===== src/rtl/adder.sv =====
// AXI4-Lite slave exposing a 32-bit adder: two RW operand registers,
// combinational SUM and carry STATUS, one outstanding transaction per channel.
module adder #(
    parameter int DATA_WIDTH = 32,
    parameter int ADDR_WIDTH = 8
) (
    input  logic                    s1_axi_aclk,
    input  logic                    s1_axi_aresetn,
    input  logic [ADDR_WIDTH-1:0]   s1_axi_awaddr,
    input  logic                    s1_axi_awvalid,
    output logic                    s1_axi_awready,
    input  logic [DATA_WIDTH-1:0]   s1_axi_wdata,
    input  logic [DATA_WIDTH/8:0]   s1_axi_wstrb,
    input  logic                    s1_axi_wvalid,
    output logic                    s1_axi_wready,
    output logic                    s1_axi_bresp,
    output logic                    s1_axi_bvalid,
    input  logic                    s1_axi_bready,
    input  logic [ADDR_WIDTH-1:0]   s1_axi_araddr,
    input  logic                    s1_axi_arvalid,
    output logic                    s1_axi_arready,
    output logic [DATA_WIDTH-1:0]   s1_axi_rdata,
    output logic                    s1_axi_rresp,
    output logic                    s1_axi_rvalid,
    input  logic                    s1_axi_rready
);

    localparam int STRB_W = DATA_WIDTH / 8;

    typedef enum logic [1:0] {
        REG_OP_A   = 2'd0,
        REG_OP_B   = 2'd1,
        REG_SUM    = 2'd2,
        REG_STATUS = 2'd3
    } reg_sel_e;

    logic [DATA_WIDTH-1:0] op_a;
    logic [DATA_WIDTH-1:0] op_b;
    logic [DATA_WIDTH:0]   sum_full;
    logic                  wr_accept;
    logic                  rd_accept;
    logic                  wr_hs;
    logic                  rd_hs;
    logic                  wr_err;
    logic                  wr_sel_a;
    logic                  wr_sel_b;
    logic                  rd_err;
    logic [DATA_WIDTH-1:0] rd_data;

    // The spare strobe bit carries no meaning.
    logic unused_wstrb;
    assign unused_wstrb = s1_axi_wstrb[STRB_W];

    assign sum_full = {1'b0, op_a} + {1'b0, op_b};

    assign s1_axi_awready = wr_accept;
    assign s1_axi_wready  = wr_accept;
    assign s1_axi_arready = rd_accept;

    assign wr_hs = s1_axi_awvalid & wr_accept & s1_axi_wvalid;
    assign rd_hs = s1_axi_arvalid & rd_accept;

    function automatic logic [DATA_WIDTH-1:0] merge_bytes(
        input logic [DATA_WIDTH-1:0] old_val,
        input logic [DATA_WIDTH-1:0] new_val,
        input logic [STRB_W-1:0]     strb
    );
        logic [DATA_WIDTH-1:0] res;
        res = old_val;
        for (int i = 0; i < STRB_W; i++) begin
            if (strb[i]) res[8*i +: 8] = new_val[8*i +: 8];
        end
        return res;
    endfunction

    // NOTE: every signal assigned in an always_comb gets a default first, so
    // no path through the block leaves it unassigned and infers a latch.
    always_comb begin
        wr_sel_a = 1'b0;
        wr_sel_b = 1'b0;
        wr_err   = 1'b1;
        if (s1_axi_awaddr[1:0] == 2'b00 && s1_axi_awaddr[ADDR_WIDTH-1:4] == '0) begin
            case (reg_sel_e'(s1_axi_awaddr[3:2]))
                REG_OP_A: begin wr_sel_a = 1'b1; wr_err = 1'b0; end
                REG_OP_B: begin wr_sel_b = 1'b1; wr_err = 1'b0; end
                default:  wr_err = 1'b1;
            endcase
        end
    end

    always_comb begin
        rd_data = '0;
        rd_err  = 1'b1;
        if (s1_axi_araddr[1:0] == 2'b00 && s1_axi_araddr[ADDR_WIDTH-1:4] == '0) begin
            rd_err = 1'b0;
            case (reg_sel_e'(s1_axi_araddr[3:2]))
                REG_OP_A: rd_data = op_a;
                REG_OP_B: rd_data = op_b;
                REG_SUM:  rd_data = sum_full[DATA_WIDTH-1:0];
                default:  rd_data = {{(DATA_WIDTH-1){1'b0}}, sum_full[DATA_WIDTH]};
            endcase
        end
    end

    // NOTE: sequential state uses non-blocking assignments so every register
    // samples pre-edge values; a same-edge read therefore sees pre-write data.
    always_ff @(posedge s1_axi_aclk or negedge s1_axi_aresetn) begin
        if (!s1_axi_aresetn) begin
            op_a          <= '0;
            op_b          <= '0;
            wr_accept     <= 1'b0;
            s1_axi_bvalid <= 1'b0;
            s1_axi_bresp  <= 1'b0;
        end else begin
            wr_accept <= s1_axi_awvalid & s1_axi_wvalid & ~wr_accept & ~s1_axi_bvalid;
            if (wr_hs) begin
                s1_axi_bvalid <= 1'b1;
                s1_axi_bresp  <= wr_err;
                if (wr_sel_a) op_a <= merge_bytes(op_a, s1_axi_wdata, s1_axi_wstrb[STRB_W-1:0]);
                if (wr_sel_b) op_b <= merge_bytes(op_b, s1_axi_wdata, s1_axi_wstrb[STRB_W-1:0]);
            end else if (s1_axi_bvalid && s1_axi_bready) begin
                s1_axi_bvalid <= 1'b0;
            end
        end
    end

    // Read data is captured at the AR handshake and held until R completes.
    always_ff @(posedge s1_axi_aclk or negedge s1_axi_aresetn) begin
        if (!s1_axi_aresetn) begin
            rd_accept     <= 1'b0;
            s1_axi_rvalid <= 1'b0;
            s1_axi_rresp  <= 1'b0;
            s1_axi_rdata  <= '0;
        end else begin
            rd_accept <= s1_axi_arvalid & ~rd_accept & ~s1_axi_rvalid;
            if (rd_hs) begin
                s1_axi_rvalid <= 1'b1;
                s1_axi_rresp  <= rd_err;
                s1_axi_rdata  <= rd_data;
            end else if (s1_axi_rvalid && s1_axi_rready) begin
                s1_axi_rvalid <= 1'b0;
            end
        end
    end

endmodule


===== config.mk =====
export PLATFORM = ihp-sg13g2
export DESIGN_NAME = adder
export DESIGN_NICKNAME = d
export VERILOG_FILES = /design/src/rtl/adder.sv
export SDC_FILE = /design/constraint.sdc
export NUM_CORES = 1
export LEC_CHECK = 0
export ABC_AREA = 1
export BUFFER_PORTS_ARGS = -buffer_cell sg13g2_buf_2
export CAP_MARGIN = 30
export CORE_UTILIZATION = 45
export CTS_CLUSTER_SIZE = 5
export DETAILED_ROUTE_END_ITERATION = 7
export PLACE_DENSITY = 0.66
export SYNTH_ARGS = -nofsm -noshare
export SYNTH_HDL_FRONTEND = slang
export SYNTH_SLANG_ARGS = --single-unit

===== constraint.sdc =====
create_clock -name s1_axi_aclk -period 4.46 [get_ports s1_axi_aclk]
set_input_delay 0.892 -clock s1_axi_aclk [delete_from_list [all_inputs] [get_ports s1_axi_aclk]]
set_output_delay 0.892 -clock s1_axi_aclk [all_outputs]
set_load 0.05 [all_outputs]

* Word-level counts from Yosys, hierarchy flattened
Index checks and enable logic that the tools add are counted.
Widths: inputs -> output; s select.
** Word-level totals
- Register bits after elaboration :: 102
- Word-level logic and storage cells :: 65
** Cells by class
- Add/subtract/negate cells :: 1
- Equality and inequality tests :: 3
- Mux-type cells :: 13
- Bitwise logic cells :: 12
- Reduce and logical (&&, ||, !) cells :: 21
** Operator list (number)
- $pmux 32 s3 :: 1
- $add 32x32->33 :: 1
- $mux 32 :: 1
- $reduce_and 3->1 :: 8
- $mux 1 :: 11
- $and 1x1->1 :: 8
- $logic_not 2->1 :: 4
- $logic_not 4->1 :: 2
- $eq 2x1->1 const B :: 2
- $logic_and 1x1->1 :: 4
- $not 1->1 :: 4
- $reduce_bool 2->1 :: 2
- $eq 2x2->1 const B :: 1
- $reduce_or 2->1 :: 1

* Longest topological paths before layout
Gate-level depths: netlist (run 1).
- Word-level depth :: 4
- Mapped depth :: 38
- Gate-level depth less buffers :: 38

* Worst setup path after synthesis (run 1)
OpenSTA, ideal clock, no wires.
- Path type :: reg2reg
- Start :: register op_b[0]
- End :: register s1_axi_rdata[31]
- Arrival :: 2.177 ns
- Data required time :: 4.342 ns
- Path slack :: 2.165 ns
- Stages on the path, launching flop included :: 33
- Path buffers :: 0
- Period minus slack after synthesis :: 2.295 ns
- Cells stage by stage :: dfrbpq_1 nand2_2 o21ai_1 nand2_2 nand2_2 nand2_2 nand2_2 nand3_1 nand3_1 nand3_1 nand2_2 nand3_1 nand2_2 nand3_1 nand2_2 nand4_1 nand2_2 nand3_1 nand2_2 nand2_2 nand2_2 nand2_2 nand2_2 nand3_1 nand2_2 nand2_2 nand2_2 nand2_2 nand3_1 nand3_1 nand2_2 nand2_2 nand2_2
** Between the ends
- Cells in the longest elaborated chain, start to end :: 3
** Ends and longest elaborated chain
- start, declared :: line 38 : logic [DATA_WIDTH-1:0] op_b;
- start signal, assigned :: line 120 : if (wr_sel_b) op_b <= merge_bytes(op_b, s1_axi_wdata, s1_axi_wstrb[STRB_W-1:0]);
- $add 32x32->33 :: line 54 : assign sum_full = {1'b0, op_a} + {1'b0, op_b};
- $pmux 32 s3 :: line 96 : case (reg_sel_e'(s1_axi_araddr[3:2]))
- $mux 32 :: line 94 : if (s1_axi_araddr[1:0] == 2'b00 && s1_axi_araddr[ADDR_WIDTH-1:4] == '0) begin
- end signal, assigned :: line 139 : s1_axi_rdata <= rd_data;
- end, declared :: line 22 : output logic [DATA_WIDTH-1:0] s1_axi_rdata,
Every way passes these cells.
A chain may end at the register's enable or synchronous reset.

* Final worst setup path (run 1)
Ends and elaborated chain as after synthesis.

==> results of run 1 <==
final timing paths:
kind,endpoint,slack (ns),cells past startpoint
worst max-delay path,s1_axi_rdata[31]$_DFFE_PN0P_,1.82,32
worst min-delay path,s1_axi_arready$_DFF_PN0_,0.26,1
worst max register to register,s1_axi_rdata[31]$_DFFE_PN0P_,1.82,32
worst min register to register,s1_axi_arready$_DFF_PN0_,0.26,1
max in group asynchronous,op_b[20]$_DFFE_PN0P_,2.65,5
min in group asynchronous,op_b[4]$_DFFE_PN0P_,0.83,1
registers in the layout (all words and copies together), names as in the netlist:
name            count
s1_axi_bresp        1
s1_axi_rvalid       1
s1_axi_arready      1
s1_axi_rdata       32
op_b               32
s1_axi_awready      1
op_a               32
s1_axi_rresp        1
s1_axi_bvalid       1
per-layer routing:
metal   up-vias  GRT usage  share of wire  wire length, µm
Metal2     2303      0.191           0.55            11300
Metal4        0          0         0.0081              165
Metal1     3014          -              -                -
Metal5        -          0              0                0
Metal3       35      0.126           0.44             9000
placed cells by master (no fill, tap or decap), types with 8 or more instances in the layout:
cell,Yosys,routed
buf_1,28,52
buf_16,0,16
buf_2,0,97
a22oi_1,31,31
nand2_1,195,195
dfrbpq_1,102,102
nand2_2,46,46
o21ai_1,118,118
inv_1,137,147
nor2_1,61,61
nand3_1,43,43
a21oi_1,29,29
or2_1,8,8
synthesized netlist by cell type (2+ instances only):
cell type / n / share of area
and2_1: 3 / 0.0025
nor2_2: 2 / 0.0020
nand3_1: 43 / 0.036
nand2b_1: 2 / 0.0017
or2_1: 8 / 0.0067
nand2_2: 46 / 0.046
buf_1: 28 / 0.019
nor3_1: 3 / 0.0025
inv_1: 137 / 0.068
nor2b_1: 6 / 0.0050
xor2_1: 2 / 0.0027
dfrbpq_1: 102 / 0.46
nand2_1: 195 / 0.13
a22oi_1: 31 / 0.031
a21oi_1: 29 / 0.024
or2_2: 2 / 0.0020
o21ai_1: 118 / 0.098
buf_8: 3 / 0.0065
or4_1: 2 / 0.0027
xnor2_1: 5 / 0.0067
nor2_1: 61 / 0.041
area by class of cell:
class / instances / area [µm²]
fill: 1408 / 10800
sequential: 102 / 5000
multi-input combinational: 564 / 4880
timing repair buffer: 149 / 1260
clock buffer: 17 / 749
inverter: 137 / 746
clock inverter: 10 / 54.4
per-stage QoR:
step           hold WS (ns)  total power, mW  utilization
3_3_place_gp          0.253             1.35        0.507
5_1_grt               0.282             2.21        0.541
4_1_cts               0.267             2.17        0.541
6_report              0.265             2.15        0.541
2_1_floorplan         0.287             1.30            -
3_5_place_dp          0.258             1.35        0.507
power by group:
group | internal (mW) | switching [mW]
combinational | 0.0284 | 0.0579
sequential | 1.25 | 0.00372
clock | 0.544 | 0.267
total | 1.82 | 0.329
cell families after synthesis:
group	Yosys count
AOI/OAI and AO/OA	179
xor gates and xnor gates	7
buffers and inverters	169
DFF	102
muxes	1
and+or+nand+nor	377
==> metrics.yaml, run 1 <==
status:
  status: "complete, but fails checks"
  violations: "max-fanout violations"
run:
  drv_cap: 0
floorplan:
  die_h_um: 191
  coreArea_mm2: 0.0234
  die_w_um: 191
  ioPinCount: 99
  die_area_mm2: 0.0364
  core.rowCount: 40
  initial_core_util: 0.465
  tap_cells: 0
place:
  pre_cts_ws_ns: 1.82
  gp_congestion: 0.521
  dp.cells: 952
  hpwl_um: 16400
  port-buffer-count: 97
  place_area_mm2: 0.0119
synth:
  syn_area_per_cell_um2: 13.1
  syn_inst: 835
  ys.flop_type: "dfrbpq_1"
  synth_comb_area_leader: "simple AND/OR/NAND/NOR gates"
  ys_seq_area_frac: 0.458
  yosys.area_share.simple: 0.282
  synth_warnings: 1
  syn_nets: 895
  yosys.area_share.xor_xnor: 0.00931
  synth_compound_area_frac: 0.154
  syn_area_mm2: 0.0109
  yosysUniqueCellTypes: 28
  ys_seq_elements: 102
  synth_mux_area_frac: 0.00166
route:
  wl_per_cell_um: 20.9
  drcViolationCount: 0
  wirelength_um: 20500
  ant_nets: 0
  first_iter_violations: 246
  vias_per_cell: 5.47
  vias: 5352
  first_pass_iters: 4
sta:
  drv_slew: 0
  fin_crit_ns: 2.64
  slew_headroom: 0.843
  drv_fanout: 1
  skew_ns: 0.0104
  fin_crit_sh: 0.593
  finalSetupViolations: 0
  tns_ns: 0
  rsz0062_at_grt: "no"
  tightest_slew_ns: 0.394
  setup_slack_ns: 1.82
  fmax_mhz: 378
  hold_violations: 0
worst_setup_path:
  path_common_cell: "nand2_2"
  crit_path_max_fanout: 4
  path_buf_inv: 0
  crit_type: "reg2reg"
  slowest_delay_ns: 0.22
  cpMaxStageDelayCell: "dfrbpq_1"
  startpoint_type: "register"
  crit_family: "simple AND/OR/NAND/NOR gates"
  required_ns: 4.65
  worstPathArrival_ns: 2.83
  end_kind: "register"
  critPathLaunch: "op_b[0]$_DFFE_PN0P_"
  r2r-start: "op_b[0]$_DFFE_PN0P_"
clock_tree:
  htree_levels: 4
  clk_latency_ns: 0.31
  cts_setup_buffers: 0
  cts_buffer_depth: 2
  cts_resized: 0
  cts_tree: "done"
  clk_transition_reported_paths_ns: 0.03
  clock-sinks: 102
  numCtsBuffers: 17
  hold_buffers: 0
  root_buffer: "buf_8"
cells_and_area:
  diodes: 0
  area_growth_pct: 16.2
  fin_area_mm2: 0.0127
  drive_gt1_frac: 0.169
  fin_nets: 1031
  instances_no_fill: 979
global_routing:
  grt_max_degree: 17
  grt_use_total: 0.0775
  grt_pass1_vias: 5502
  grt_first_pass_wirelength_um: 32700
  grt_antenna_before_repair: 0
  grt_overflow: 0
power:
  power.density_mw_per_mm2: 169
  total_leakage_power_nw: 727
  peakVddDrop_uv: 11600
hold_path:
  hp-class: "reg2reg"
  hold_start: "s1_axi_rvalid$_DFFE_PN0P_"
Power figures use the tool's default switching activity.
==> run 2, diff against run 1 <==
--- a/config.mk
+++ b/config.mk
@@ -5,7 +5,7 @@
 export SDC_FILE = /design/constraint.sdc
 export NUM_CORES = 1
 export LEC_CHECK = 0
-export ABC_AREA = 1
+export ABC_AREA = 0
 export BUFFER_PORTS_ARGS = -buffer_cell sg13g2_buf_2
 export CAP_MARGIN = 30
 export CORE_UTILIZATION = 45
==> constraint.sdc (replaced) <==
create_clock -name s1_axi_aclk -period 2.7 [get_ports s1_axi_aclk]
set_input_delay 0.54 -clock s1_axi_aclk [delete_from_list [all_inputs] [get_ports s1_axi_aclk]]
set_output_delay 0.54 -clock s1_axi_aclk [all_outputs]
set_load 0.05 [all_outputs]
==> run 2 against run 1 <==
  * Flip-flop and latch count is the same
  * Synthesized cell count shrank 12%
  * Worst hold slack gained 0.010 ns
  * Maximum frequency grew 7.9%
  * Total power grew 65%
  * Worst setup slack lost 1.6 ns
  * Core utilization shrank 1.4 points
  * Global-route usage grew 0.91 points
  * Sequential share of layout area shrank 1.0 points
  * Clock skew shrank 0.0033 ns
  * The run still ends with max-fanout violations unresolved
  * Critical endpoint unchanged
  * Die area grew 4.6%
==> metrics.yaml, run 2 <==
synth:
  synth_most_common_cell: "dfrbpq_1"  # was nand2_1
  synth_top_area_frac: 0.433  # was 0.458
  ys_seq_elements: 102  # unchanged
  syn_area_per_cell_um2: 15.7  # was 13.1 µm²
  synth_warnings: 1  # unchanged
  yosysUniqueCellTypes: 35  # was 28
  ys_top_cells_by_area: "dfrbpq_1 43%, mux2_1 9.1%, o21ai_1 6.1%, nand2_1 5.0%, xnor2_1 3.9%"  # was dfrbpq_1 46%, nand2_1 13%, o21ai_1 9.8%, inv_1 6.8%, nand2_2 4.6%
  syn_area_mm2: 0.0115  # was 0.0109 mm²
  ys.flop_type: "dfrbpq_1"  # unchanged
  ys_top_cells_by_count: "102 x dfrbpq_1, 80 x nand2_1, 78 x o21ai_1"  # was 195 x nand2_1, 137 x inv_1, 118 x o21ai_1
  yosysTopAreaCell: "dfrbpq_1"  # unchanged
  syn_nets: 795  # was 895
  syn_inst: 735  # was 835
  ys_seq_area_frac: 0.433  # was 0.458
sta:
  tightest_slew_ns: 0.501  # was 0.394 ns
  finalSetupViolations: 0  # unchanged
  hold_violations: 0  # unchanged
  slew_headroom: 0.800  # was 0.843
  skew_ns: 0.00704  # was 0.0104 ns
  fmax_mhz: 408  # was 378 MHz
  rsz0062_at_grt: "no"  # unchanged
  tns_ns: 0  # unchanged
  drv_fanout: 1  # unchanged
  drv_slew: 0  # unchanged
  fin_crit_sh: 0.907  # was 0.593
  fin_crit_ns: 2.45  # was 2.64 ns
cells_and_area:
  largest_registers: "op_a (32), op_b (32), s1_axi_rdata (32)"  # unchanged
  instances_no_fill: 846  # was 979
  finish.utilization: 0.527  # was 0.541
  area_growth_pct: 13.0  # was 16.2%
  fin_nets: 898  # was 1,031
  fillers: 1409  # was 1,408
  final_cell_mix: "102 x dfrbpq_1, 101 x buf_2, 80 x nand2_1"  # was 195 x nand2_1, 147 x inv_1, 118 x o21ai_1
  drive_gt1_frac: 0.145  # was 0.169
  final_common_cell: "dfrbpq_1"  # was nand2_1
  fin_area_mm2: 0.0130  # was 0.0127 mm²
  diodes: 0  # unchanged
floorplan:
  core.rowCount: 41  # was 40
  ioPinCount: 99  # unchanged
  tap_cells: 0  # unchanged
  die_h_um: 195  # was 191 µm
  die_w_um: 195  # was 191 µm
  coreArea_mm2: 0.0247  # was 0.0234 mm²
  die_area_mm2: 0.0381  # was 0.0364 mm²
  initial_core_util: 0.467  # was 0.465
global_routing:
  grt_first_pass_wirelength_um: 38600  # was 32,700 µm
  grt_pass1_vias: 5810  # was 5,502
  grt_use_total: 0.0866  # was 0.0775
  grt_antenna_before_repair: 0  # unchanged
  grt_max_degree: 17  # unchanged
  grt_overflow: 0  # unchanged
route:
  ant_nets: 0  # unchanged
  wirelength_um: 24400  # was 20,500 µm
  vias: 5646  # was 5,352
  wl_metal2_um: 12600  # was 11,300 µm
  highest_layer: "Metal4"  # unchanged
  wl_metal3_um: 11100  # was 9000 µm
  drcViolationCount: 0  # unchanged
  wl_per_cell_um: 28.8  # was 20.9 µm
  first_iter_violations: 348  # was 246
  vias_per_cell: 6.67  # was 5.47
  first_pass_iters: 4  # unchanged
  wl_metal4_um: 794  # was 165 µm
power:
  peakVddDrop_uv: 5570  # was 11,600 µV
  total_leakage_power_nw: 800  # was 727 nW
  power.density_mw_per_mm2: 272  # was 169 mW/mm²
  p_total_mw: 3.55  # was 2.15 mW
place:
  dp.cells: 819  # was 952
  hpwl_um: 18900  # was 16,400 µm
  place_area_mm2: 0.0122  # was 0.0119 mm²
  gp_congestion: 0.545  # was 0.521
  port-buffer-count: 97  # unchanged
clock_tree:
  cts_resized: 0  # unchanged
  clk_latency_ns: 0.31  # about the same
  clock-sinks: 102  # unchanged
  root_buffer: "buf_8"  # unchanged
  cts_tree: "done"  # unchanged
  htree_levels: 4  # unchanged
  cts_setup_buffers: 0  # unchanged
  hold_buffers: 0  # unchanged
  numCtsBuffers: 17  # unchanged
  clk_transition_reported_paths_ns: 0.03  # about the same
  cts_buffer_depth: 2  # unchanged
worst_setup_path:
  startpoint_type: "register"  # unchanged
  slowest_delay_ns: 0.30  # was 0.22 ns
  cpMaxStageDelayCell: "nand4_1"  # was dfrbpq_1
  crit_path_cell_trace: "a21o_1 -> a21oi_1 -> nand4_1 -> inv_1 -> a21oi_1 -> nand3b_1 -> nand4_1 -> nand4_1 -> o21ai_1 -> o21ai_1 -> and2_1 -> mux2_1 -> nand4_1"
  end_kind: "register"  # unchanged
  required_ns: 2.87  # was 4.65 ns
  worstPathArrival_ns: 2.62  # was 2.83 ns
  crit_path_max_fanout: 8  # was 4
  path_common_cell: "nand4_1"  # was nand2_2
  reg2regPathDepth: 13  # was 32
  crit_type: "reg2reg"  # unchanged
hold_path:
  min_path_cells: 1  # unchanged
  hp-class: "reg2reg"  # unchanged
run:
  drv_cap: 0  # unchanged
status:
  violations: "max-fanout violations"  # unchanged
  status: "complete, but fails checks"  # unchanged
## run 2: worst paths after layout
path                       slack, ns                            to                      start
setup / recovery                0.25  s1_axi_rdata[31]$_DFFE_PN0P_       op_b[10]$_DFFE_PN0P_
hold / removal                  0.27      s1_axi_arready$_DFF_PN0_  s1_axi_rvalid$_DFFE_PN0P_
setup reg to reg                0.25  s1_axi_rdata[31]$_DFFE_PN0P_       op_b[10]$_DFFE_PN0P_
hold reg to reg                 0.27      s1_axi_arready$_DFF_PN0_  s1_axi_rvalid$_DFFE_PN0P_
max in group asynchronous       1.48          op_a[10]$_DFFE_PN0P_             s1_axi_aresetn
min in group asynchronous       0.48  s1_axi_rdata[25]$_DFFE_PN0P_             s1_axi_aresetn
## run 2: logic make-up (layout without fill, tap and decap cells)
| kind of cell | Yosys count | after routing | share of synthesized area |
|---|---|---|---|
| xor+xnor | 39 | 39 | 0.0491 |
| simple gates | 252 | 252 | 0.197 |
| mux | 59 | 59 | 0.0930 |
| compound gates | 180 | 180 | 0.158 |
| buf+inv | 103 | 214 | 0.0691 |
| flops | 102 | 102 | 0.433 |
## run 2: critical path: cells and delay by family, from the launching register on
kind                   cells  cell delay, ns
buffers and inverters      1            0.10
muxes                      1            0.15
AOI/OAI and AO/OA          5            0.77
DFF                        1            0.25
and+or+nand+nor            6            1.04
## run 2: stage by stage
| step | hold slack [ns] | setup WS, ns |
|---|---|---|
| final | 0.275 | 0.250 |
| after global routing | 0.290 | 0.0435 |
| after CTS | 0.272 | 0.302 |
| after detailed placement | 0.263 | 0.311 |
| after global placement | 0.252 | 0.391 |
| after floorplan | 0.317 | 0.774 |
## run 2: layout make-up
cell class | instances | area (µm²) | share of cell area
Sequential cell | 102 | 5000 | 0.384
Timing Repair Buffer | 157 | 1320 | 0.102
Clock inverter | 10 | 54.4 | 0.00418
Multi-Input combinational cell | 530 | 5740 | 0.441
Clock buffer | 17 | 749 | 0.0575
Inverter | 30 | 163 | 0.0125
## run 2: power breakdown
group / internal (mW) / switching [mW]
Combinational: 0.0482 / 0.0924
Sequential: 2.03 / 0.00775
Clock: 0.899 / 0.466
Total: 2.98 / 0.566
## run 2: layer usage
metal,track usage,up-vias
Metal3,0.140,146
Metal4,0.00116,0
Metal1,-,2862
Metal2,0.213,2638
Metal5,0,-
==> run 3, diff against run 2 <==
--- a/config.mk
+++ b/config.mk
@@ -11,7 +11,7 @@
 export CORE_UTILIZATION = 45
 export CTS_CLUSTER_SIZE = 5
 export DETAILED_ROUTE_END_ITERATION = 7
-export PLACE_DENSITY = 0.66
+export PLACE_DENSITY = 0.71
 export SYNTH_ARGS = -nofsm -noshare
 export SYNTH_HDL_FRONTEND = slang
 export SYNTH_SLANG_ARGS = --single-unit
==> run 3 against run 2 <==
  * Sequential share of layout area about the same
  * Critical path type unchanged
  * Clock skew down 0.0030 ns
  * The run still ends with max-fanout violations unresolved
  * Critical endpoint is now s1_axi_rdata[29]$_DFFE_PN0P_
  * Count of clock-buffer cells in the layout unchanged
==> metrics.yaml, run 3 (synthesis gave the netlist of run 2 again) <==
worst_setup_path:
  crit_path_max_fanout: 8  # unchanged
  r2r-start: "op_b[10]$_DFFE_PN0P_"  # unchanged
  r2r_slack_ns: 0.31  # was 0.25 ns
  end_kind: "register"  # unchanged
  reg2reg_to: "s1_axi_rdata[29]$_DFFE_PN0P_"  # was s1_axi_rdata[31]$_DFFE_PN0P_
  worstPathArrival_ns: 2.57  # was 2.62 ns
  reg2regPathDepth: 13  # unchanged
  crit_type: "reg2reg"  # unchanged
  startpoint_type: "register"  # unchanged
  required_ns: 2.88  # was 2.87 ns
hold_path:
  hold_path_end: "s1_axi_arready$_DFF_PN0_"  # unchanged
  hp-class: "reg2reg"  # unchanged
  min_path_cells: 1  # unchanged
  hold_start: "s1_axi_rvalid$_DFFE_PN0P_"  # unchanged
place:
  gp_congestion: 0.571  # was 0.545
  dp.cells: 821  # was 819
  place_area_mm2: 0.0122  # about the same
  port-buffer-count: 97  # unchanged
  hpwl_um: 17900  # was 18,900 µm
clock_tree:
  cts_tree: "done"  # unchanged
  hold_buffers: 0  # unchanged
  clk_transition_reported_paths_ns: 0.03  # about the same
  htree_levels: 4  # unchanged
  clock-sinks: 102  # unchanged
  root_buffer: "buf_8"  # unchanged
  clk_latency_ns: 0.30  # was 0.31 ns
  cts_resized: 0  # unchanged
  cts_buffer_depth: 2  # unchanged
  cts_setup_buffers: 0  # unchanged
  numCtsBuffers: 17  # unchanged
sta:
  tightest_slew_ns: 0.426  # was 0.501 ns
  rsz0062_at_grt: "no"  # unchanged
  drv_fanout: 1  # unchanged
  finalSetupViolations: 0  # unchanged
  skew_ns: 0.00406  # was 0.00704 ns
  hold_violations: 0  # unchanged
  tns_ns: 0  # unchanged
  fin_crit_sh: 0.884  # was 0.907
  fmax_mhz: 419  # was 408 MHz
  timing.hold.ws_ns: 0.264  # was 0.275 ns
  slew_headroom: 0.830  # was 0.800
  fin_crit_ns: 2.39  # was 2.45 ns
  drv_slew: 0  # unchanged
route:
  ant_nets: 0  # unchanged
  vias: 5444  # was 5,646
  first_iter_violations: 239  # was 348
  vias_per_cell: 6.42  # was 6.67
  wl_metal3_um: 10500  # was 11,100 µm
  drcViolationCount: 0  # unchanged
  first_pass_iters: 4  # unchanged
  wl_per_cell_um: 26.9  # was 28.8 µm
  wl_metal4_um: 780  # was 794 µm
  wl_metal2_um: 11500  # was 12,600 µm
  wirelength_um: 22800  # was 24,400 µm
status:
  status: "complete, but fails checks"  # unchanged
  violations: "max-fanout violations"  # unchanged
cells_and_area:
  finish.utilization: 0.528  # was 0.527
  drive_gt1_frac: 0.143  # was 0.145
  fin_nets: 900  # was 898
  instances_no_fill: 848  # was 846
  fin_area_mm2: 0.0130  # about the same
  diodes: 0  # unchanged
  final_cell_mix: "102 x dfrbpq_1, 98 x buf_2, 80 x nand2_1"  # was 102 x dfrbpq_1, 101 x buf_2, 80 x nand2_1
  final_common_cell: "dfrbpq_1"  # unchanged
  largest_registers: "op_a (32), op_b (32), s1_axi_rdata (32)"  # unchanged
  area_growth_pct: 13.1  # was 13.0%
  fillers: 1390  # was 1,409
floorplan:
  initial_core_util: 0.467  # unchanged
  die_area_mm2: 0.0381  # unchanged
  tap_cells: 0  # unchanged
  ioPinCount: 99  # unchanged
  core.rowCount: 41  # unchanged
  die_h_um: 195  # unchanged
  die_w_um: 195  # unchanged
  coreArea_mm2: 0.0247  # unchanged
power:
  peakVddDrop_uv: 6260  # was 5570 µV
  power.density_mw_per_mm2: 271  # was 272 mW/mm²
  total_leakage_power_nw: 804  # was 800 nW
global_routing:
  grt_overflow: 0  # unchanged
  grt_pass1_vias: 5482  # was 5,810
  grt_use_total: 0.0808  # was 0.0866
  grt_max_degree: 17  # unchanged
  grt_first_pass_wirelength_um: 35800  # was 38,600 µm
  grt_antenna_before_repair: 0  # unchanged
run:
  drv_cap: 0  # unchanged
run 3: changes by cell type in the layout (fill, tap and decap cells not counted), sizes merged:
| cell | change |
|---|---|
| buf | +2 |
run 3: area by class of cell:
class,instances,area [µm²],share of cell area
clock buffer,17,749,0.0575
clock inverter,10,54.4,0.00417
inverter,30,163,0.0125
multi-input combinational,530,5740,0.440
sequential,102,5000,0.383
timing repair buffer,159,1340,0.103
run 3: power by group:
part	switching, mW	internal [mW]
clock	0.456	0.899
sequential	0.00740	2.03
combinational	0.0890	0.0479
run 3: metal layers:
metal   vias up  global-route usage  share of wire
Metal1     2867                   -              -
Metal5        -                   0         0.0020
Metal2     2460               0.198           0.51
Metal4        2            0.000924          0.034
Metal3      115               0.132           0.46
run 3: worst max-delay path by stage:
| stage | startpoint | end | slack [ns] | cells after the start |
|---|---|---|---|---|
| final | op_b[10]$_DFFE_PN0P_ | s1_axi_rdata[29]$_DFFE_PN0P_ | 0.31 | 13 |
| after global routing | op_b[10]$_DFFE_PN0P_ | s1_axi_rdata[31]$_DFFE_PN0P_ | 0.1 | 13 |
| after CTS | op_b[10]$_DFFE_PN0P_ | s1_axi_rdata[29]$_DFFE_PN0P_ | 0.35 | 13 |
| after detailed placement | op_b[10]$_DFFE_PN0P_ | s1_axi_rdata[29]$_DFFE_PN0P_ | 0.37 | 13 |
| after global placement | op_b[10]$_DFFE_PN0P_ | s1_axi_rdata[31]$_DFFE_PN0P_ | 0.43 | 13 |
| after floorplan | op_a[0]$_DFFE_PN0P_ | s1_axi_rdata[31]$_DFFE_PN0P_ | 0.77 | 15 |
run 3: metrics by stage:
step                      setup slack [ns]  total power [mW]
after floorplan                      0.774              2.12
after global placement               0.428              2.20
after detailed placement             0.375              2.20
after CTS                            0.348              3.55
after global routing                0.0966              3.63
final                                0.314              3.53
run 3: worst max-delay path, stage by stage (launching register included):
cell and delay (ns):
dfrbpq_1 0.25, a21o_1 0.15, a21oi_1 0.14, nand4_1 0.29, inv_1 0.10, a21oi_1 0.10, nand3b_1 0.20, nand4_1 0.08
nand4_1 0.21, o21ai_1 0.28, a21oi_1 0.14, xnor2_1 0.15, nor4_2 0.10, nand3b_1 0.09
